--- src/rtl/ppu_oam_dma.sv ---
// rtl/ppu_oam_dma.sv - $4014 sprite DMA: halts the CPU and copies one CPU page into primary OAM
module ppu_oam_dma #(
    parameter int N_BYTES = 256
) (
    input  logic        clk,
    input  logic        reset,
    input  logic        cpu_cen,
    input  logic        reg_wr,
    input  logic [7:0]  reg_data,
    input  logic [7:0]  oam_base,
    output logic        cpu_halt,
    output logic        dma_rd,
    output logic [15:0] dma_addr,
    input  logic [7:0]  dma_data_in,
    output logic        oam_wr,
    output logic [7:0]  oam_wr_addr,
    output logic [7:0]  oam_wr_data,
    output logic        busy,
    output logic        done
);

    localparam int IW = $clog2(N_BYTES + 1);

    typedef enum logic [2:0] {
        S_IDLE,
        S_HALT,
        S_ALIGN,
        S_READ,
        S_WRITE
    } state_t;

    state_t        state, state_nx;
    logic          par;
    logic [IW-1:0] idx, idx_nx;
    logic [7:0]    page, page_nx;
    logic [7:0]    base, base_nx;
    logic [7:0]    latch, latch_nx;
    logic          done_nx;
    logic [7:0]    idx8;

    assign idx8 = 8'(idx);

    // CPU-cycle parity: 0 = get (read) cycle, 1 = put (write) cycle; free-running
    always_ff @(posedge clk or posedge reset) begin
        if (reset) begin
            par <= 1'b0;
        end else if (cpu_cen) begin
            par <= ~par;
        end
    end

    // State, transfer context and data latch registers
    always_ff @(posedge clk or posedge reset) begin
        if (reset) begin
            state <= S_IDLE;
            idx   <= '0;
            page  <= 8'h00;
            base  <= 8'h00;
            latch <= 8'h00;
            done  <= 1'b0;
        end else begin
            state <= state_nx;
            idx   <= idx_nx;
            page  <= page_nx;
            base  <= base_nx;
            latch <= latch_nx;
            done  <= done_nx;
        end
    end

    // Next-state logic; everything holds on clk edges without cpu_cen
    always_comb begin
        state_nx = state;
        idx_nx   = idx;
        page_nx  = page;
        base_nx  = base;
        latch_nx = latch;
        done_nx  = 1'b0;
        if (cpu_cen) begin
            case (state)
                S_IDLE: begin
                    if (reg_wr) begin
                        page_nx  = reg_data;
                        base_nx  = oam_base;
                        idx_nx   = '0;
                        state_nx = S_HALT;
                    end
                end
                // The cycle after HALT has parity ~par; reads must land on parity 0
                S_HALT:  state_nx = par ? S_READ : S_ALIGN;
                S_ALIGN: state_nx = S_READ;
                S_READ: begin
                    latch_nx = dma_data_in;
                    state_nx = S_WRITE;
                end
                S_WRITE: begin
                    if (idx == IW'(N_BYTES - 1)) begin
                        state_nx = S_IDLE;
                        done_nx  = 1'b1;
                    end else begin
                        idx_nx   = idx + IW'(1);
                        state_nx = S_READ;
                    end
                end
                default: state_nx = S_IDLE;
            endcase
        end
    end

    // Moore outputs decoded from state; the OAM strobe is narrowed to the cpu_cen clk
    always_comb begin
        busy        = (state != S_IDLE);
        cpu_halt    = busy;
        dma_rd      = (state == S_READ);
        dma_addr    = dma_rd ? {page, idx8} : 16'h0000;
        oam_wr      = (state == S_WRITE) && cpu_cen;
        oam_wr_addr = (state == S_WRITE) ? (base + idx8) : 8'h00;
        oam_wr_data = (state == S_WRITE) ? latch : 8'h00;
    end

endmodule

--- config.mk ---
export PLATFORM = ihp-sg13g2
export DESIGN_NAME = ppu_oam_dma
export DESIGN_NICKNAME = d
export VERILOG_FILES = /design/src/rtl/ppu_oam_dma.sv
export SDC_FILE = /design/constraint.sdc
export NUM_CORES = 1
export LEC_CHECK = 0
export BUFFER_PORTS_ARGS = -buffer_cell sg13g2_buf_4
export CORE_ASPECT_RATIO = 1.2
export CORE_UTILIZATION = 59
export CTS_BUF_LIST = sg13g2_buf_4
export CTS_CLUSTER_SIZE = 7
export DETAILED_ROUTE_END_ITERATION = 8
export PLACE_DENSITY = 0.86
export SYNTH_ARGS = -nofsm -noshare
export SYNTH_HDL_FRONTEND = slang
export SYNTH_SLANG_ARGS = --single-unit
--- constraint.sdc ---
create_clock -name clk -period 3 [get_ports clk]
set_clock_uncertainty 0.1 [all_clocks]
set_input_delay 0.45 -clock clk [delete_from_list [all_inputs] [get_ports clk]]
set_output_delay 0.45 -clock clk [all_outputs]
set_load 0.005 [all_outputs]
==> metrics.csv, run 1 <==
metric;value;unit
setup.worst_path.start;idx[0]$_DFFE_PP0P_;
drv_cap;0;
cell_types_with_the_largest_area_share_after_synthesis;dfrbpq_1 (46%), mux2_1 (14%), and2_1 (6.7%);
worstPathCellList;a22oi_1, o21ai_1, a221oi_1, a221oi_1, mux2_1, buf_4;
initial_core_util;61.8;%
synthesis.nets;265;
grt_antenna_before_repair;0;
num_vias;1863;
filler_cell_count;284;
critical_path.max_stage_delay;250;ps
crit_path_start_kind;flip-flop;
drt_first_iter_violations;104;
critical_path.endpoint;oam_wr_addr[7];
layout.cells.most_common_list;buf_4 (73), dfrbpq_1 (38), mux2_1 (31);
final_cells;316;
numClockSinks;38;
numCtsBuffers;9;
dieWidth;111;um
yosysSeqAreaShare;46.0;%
final_common_cell;buf_4;
worst_vdd_ir;0.00290;V
p_leak;0.128;uW
setup_viol_count_final;0;
timing_worst_setup_path_type;flip-flop to output port;
clockRootBuffer;buf_4;
finalHoldViolCount;0;
gr-total-overflow;0;
cell_row_count;23;
r2r-end;base[2]$_DFFE_PP0P_;
timing.max_slew.rel_slack;87.9;%
design.final.nets;344;
synth.cell_area;0.00405;sq mm
critical_path_arrival;1460;ps
regToRegStartpoint;state[1]$_DFFE_PP0P_;
die_y;126;um
worst_setup_hold_path_clk_slew;40;ps
final_min_period_over_clock_period;67.1;%
cts_hold_buffers;0;
post-route-min-period;2010;ps
grt_pass1_vias;1953;
port_buffers;64;
critPathMostFrequentCell;a221oi_1;
register_area;0.00186;sq mm
crit_required;2450;ps
path_buf_inv;1;
yosys.area.top_type;dfrbpq_1;
synth_area_per_cell;17.1;sq um
yosys_warnings;1;
cts_tree;built;
fin_worst_hold_slack;178;ps
post_synth_num_cell_types;31;
syn-instance-count;237;
placer_congestion_estimate;0.511;
pins_over_slew_limit;0;
global_route_usage_sum;8.29;%
antenna_cells_inserted;0;
detail_route.wirelength;7910;um
remaining_drc_errors;0;
final_area;0.00509;sq mm
die_area;0.0139;sq mm
cts_setup_buffers;0;
min_path_type;flip-flop to flip-flop;
ys_seq_elements;38;
max-clock-path-buffers;2;
cp-end-kind;output port;
synth_top_area_share;46.0;%
dpl_cell_area;0.00495;sq mm
power_density;374;mW/mm^2
status;finished clean;
post_cts_resized;0;
multi_input_area;0.00198;sq mm
cpLargestDelayFamily;compound AO/OA/AOI/OAI gates;
numPlacedInstances;305;
ant_nets;0;
post_drt_via_cell_ratio;5.90;
cp_max_fo;6;
dominantRegCellSynth;dfrbpq_1;
pin_count_of_the_biggest_net_entering_global_routing;9;
fmax;0.497;GHz
drt_pre_antenna_iters;4;
area_growth;25.7;%
drv_fanout;0;
dp.final_hpwl;6330;um
report.power.total;1900;uW
core-area;0.00655;sq mm
ios;65;
rsz0062_at_grt;false;
clk_latency;220;ps
nWellTaps;0;
grt_first_pass_wirelength;12700;um
critical-path-slowest-cell;dfrbpq_1;
layout-drive-gt1-share;24.4;%
tns;0;ps
setup.reg_to_reg.worst_slack;1180;ps
r2r_cells;6;
post_drt_wl_per_cell;25.0;um
path_length_in_cells_of_the_critical_path;6;
timing_worst_slew_pin_value;303;ps
number_of_levels_in_the_clock_h_tree;3;
## final cells by class
cell class	instances	share of cell area, %
Inverter	9	0.963
Clock buffer	9	2.57
Sequential cell	38	36.6
Timing Repair Buffer	82	20.8
Clock inverter	2	0.214
Multi-Input combinational cell	176	38.9
## worst min path at each step
stage / slack [ps] / to / start / depth (start not counted)
after floorplan: 160 / par$_DFFE_PP0P_ / par$_DFFE_PP0P_ / 1
after global placement: 170 / par$_DFFE_PP0P_ / par$_DFFE_PP0P_ / 1
after detailed placement: 170 / par$_DFFE_PP0P_ / par$_DFFE_PP0P_ / 1
after CTS: 180 / par$_DFFE_PP0P_ / par$_DFFE_PP0P_ / 1
after global routing: 190 / par$_DFFE_PP0P_ / par$_DFFE_PP0P_ / 1
final: 180 / par$_DFFE_PP0P_ / par$_DFFE_PP0P_ / 1
## sequential cells by signal, summed over array words and instances (netlist names)
signal / cells
state: 3
done: 1
idx: 9
page: 8
par: 1
base: 8
latch: 8
## Yosys cell counts, drive strengths merged, types with 3 or more instances
library cell / count
o21ai: 8
dfrbpq: 38
a21oi: 11
a22oi: 3
buf: 14
inv: 9
nand2: 14
nand4: 5
mux2: 31
xnor2: 10
nor3: 13
a221oi: 4
and2: 30
nand3: 3
a21o: 5
nor2: 24
nor2b: 3
## routing by layer
metal	vias to the layer above	wire length [um]	global-route usage, %
Metal5	-	0	0
Metal4	0	185	0
Metal3	35	3260	11.5
Metal2	831	4460	23.3
Metal1	997	-	-
## metrics by stage
step | util (%) | setup slack (ps)
2_1_floorplan | - | 1410
3_3_place_gp | 75.5 | 1190
3_5_place_dp | 75.5 | 1130
4_1_cts | 77.7 | 1000
5_1_grt | 77.7 | 879
6_report | 77.7 | 988
## where the power goes
part	switching (uW)	total [uW]	internal, uW
registers	111	1080	964
clock network	115	227	112
logic	257	600	343
total	483	1900	1420
## kinds of logic (layout without fill, tap and decap cells)
| group | count (synthesis) | in the layout | synth area share [%] |
|---|---|---|---|
| XOR/XNOR | 12 | 12 | 4.30 |
| buffers and inverters | 23 | 102 | 5.20 |
| multiplexers | 31 | 31 | 13.9 |
| flip-flops | 38 | 38 | 46.0 |
| AO/OA/AOI/OAI | 31 | 31 | 8.20 |
| AND/OR/NAND/NOR | 102 | 102 | 22.4 |
(Power assumes the default switching activity.)
==> run 2: changes to the inputs <==
--- a/config.mk
+++ b/config.mk
@@ -7,11 +7,11 @@
 export LEC_CHECK = 0
 export BUFFER_PORTS_ARGS = -buffer_cell sg13g2_buf_4
 export CORE_ASPECT_RATIO = 1.2
-export CORE_UTILIZATION = 59
+export CORE_UTILIZATION = 55
 export CTS_BUF_LIST = sg13g2_buf_4
 export CTS_CLUSTER_SIZE = 7
 export DETAILED_ROUTE_END_ITERATION = 8
-export PLACE_DENSITY = 0.86
+export PLACE_DENSITY = 0.8
 export SYNTH_ARGS = -nofsm -noshare
 export SYNTH_HDL_FRONTEND = slang
 export SYNTH_SLANG_ARGS = --single-unit
==> constraint.sdc (replaced) <==
create_clock -name clk -period 2 [get_ports clk]
set_clock_uncertainty 0.1 [all_clocks]
set_input_delay 0.3 -clock clk [delete_from_list [all_inputs] [get_ports clk]]
set_output_delay 0.3 -clock clk [all_outputs]
set_load 0.005 [all_outputs]
==> run 2 against run 1 <==
Compared with the run above:
- combinational power increased by 50%
- cell area increased by 0.14%
- sequential power increased by 49%
- critical endpoint unchanged
- highest routed layer unchanged
==> metrics.csv, run 2 (synthesis gave the netlist of run 1 again) <==
metric;value;unit
regMostFlops;idx;
detailroute.wirelength.metal3;3030;um
clk_latency;220;ps
timing.max_slew.rel_slack;87.4;%
antenna_cells_inserted;0;
worst_setup_hold_path_clk_slew;40;ps
number_of_levels_in_the_clock_h_tree;3;
tns;0;ps
global_route_usage_sum;7.55;%
report.power.total;2850;uW
dpl_cell_area;0.00495;sq mm
layout.cells.most_common_list;buf_4 (73), dfrbpq_1 (38), mux2_1 (31);
worst_vdd_ir;0.00603;V
drv_fanout;0;
status;finished clean;
setup_viol_count_final;0;
critical_path_arrival;1420;ps
ios;65;
ant_nets;0;
grt_first_pass_wirelength;12100;um
final_min_period_over_clock_period;90.9;%
die_area;0.0146;sq mm
post_drt_wl_per_cell;24.3;um
initial_core_util;57.4;%
grt_antenna_before_repair;0;
numCtsBuffers;9;
layout-drive-gt1-share;24.3;%
p_leak;0.157;uW
grt_pass1_vias;1868;
nWellTaps;0;
pins_over_slew_limit;0;
placer_congestion_estimate;0.530;
dieWidth;113;um
metal4RoutedLength;179;um
hold-path-endpoint;par$_DFFE_PP0P_;
pin_count_of_the_biggest_net_entering_global_routing;9;
fmax;0.550;GHz
cts_setup_buffers;0;
design.final.nets;345;
largest_register_ff_count;9;
clockRootBuffer;buf_4;
timing_worst_slew_pin_value;317;ps
min_path_type;input port to flip-flop;
cp_max_fo;6;
num_vias;1860;
cts_hold_buffers;0;
setup.reg_to_reg.worst_slack;370;ps
timing_worst_setup_path_type;flip-flop to output port;
cts_tree;built;
hold_depth;2;
drt_pre_antenna_iters;4;
finalHoldViolCount;0;
r2r_cells;5;
r2r-end;page[5]$_DFFE_PP0P_;
numClockSinks;38;
post_cts_resized;0;
power_density;558;mW/mm^2
remaining_drc_errors;0;
crit_path_start_kind;flip-flop;
max-clock-path-buffers;2;
rsz0062_at_grt;false;
gr-total-overflow;0;
post_drt_via_cell_ratio;5.87;
post-route-min-period;1820;ps
final_area;0.00510;sq mm
detail_route.wirelength;7690;um
cp-end-kind;output port;
crit_required;1600;ps
drv_cap;0;
drt_first_iter_violations;132;
core-area;0.00705;sq mm
regToRegStartpoint;state[0]$_DFFE_PP0P_;
port_buffers;64;
final_core_utilization;72.2;%
wirelength_metal2;4490;um
area_growth;25.9;%
final_common_cell;buf_4;
die_y;129;um
cell_row_count;24;
worst_hold_launch;cpu_cen;
dp.final_hpwl;6200;um
==> run 2: how the worst max path moves through the flow <==
stage / start / to / slack, ps / cells past startpoint
floorplan: idx[0]$_DFFE_PP0P_ / oam_wr_addr[7] / 560 / 6
global placement: idx[0]$_DFFE_PP0P_ / oam_wr_addr[7] / 380 / 6
detailed placement: idx[0]$_DFFE_PP0P_ / oam_wr_addr[7] / 350 / 6
CTS: idx[0]$_DFFE_PP0P_ / oam_wr_addr[7] / 100 / 6
global route: idx[0]$_DFFE_PP0P_ / oam_wr_addr[7] / 60 / 6
finish: idx[0]$_DFFE_PP0P_ / oam_wr_addr[7] / 180 / 6
==> run 2: power breakdown <==
| group | switching, uW | internal, uW |
|---|---|---|
| Sequential | 165 | 1450 |
| Clock | 165 | 168 |
| Combinational | 385 | 516 |
| Total | 715 | 2130 |
==> run 2: layout make-up <==
type,instances,area [sq um]
fillers,343,1960
multi-input cells,176,1980
clock inverters,2,10.9
flip-flops and latches,38,1860
inverters,9,49.0
clock buffers,9,131
repair buffers,83,1070
==> run 2: routing by layer <==
metal / share of wire [%] / global-route usage (%) / up-vias
Metal1: - / - / 1002
Metal2: 58 / 20.8 / 818
Metal3: 39 / 10.7 / 40
Metal4: 2.3 / 0 / 0
Metal5: 0 / 0 / -
==> run 2: critical path, stage by stage (launching register included) <==
cell	delay [ps]
dfrbpq_1	240
a22oi_1	150
or4_1	240
and2_1	110
a221oi_1	180
mux2_1	210
buf_4	80
==> run 2: metrics by stage <==
stage                     hold WS [ps]  instances  setup WS, ps
after global placement             169        305           376
after floorplan                    155        237           564
after CTS                          130        316           102
after global routing               127        317          59.1
final                              137        317           183
after detailed placement           178        305           354
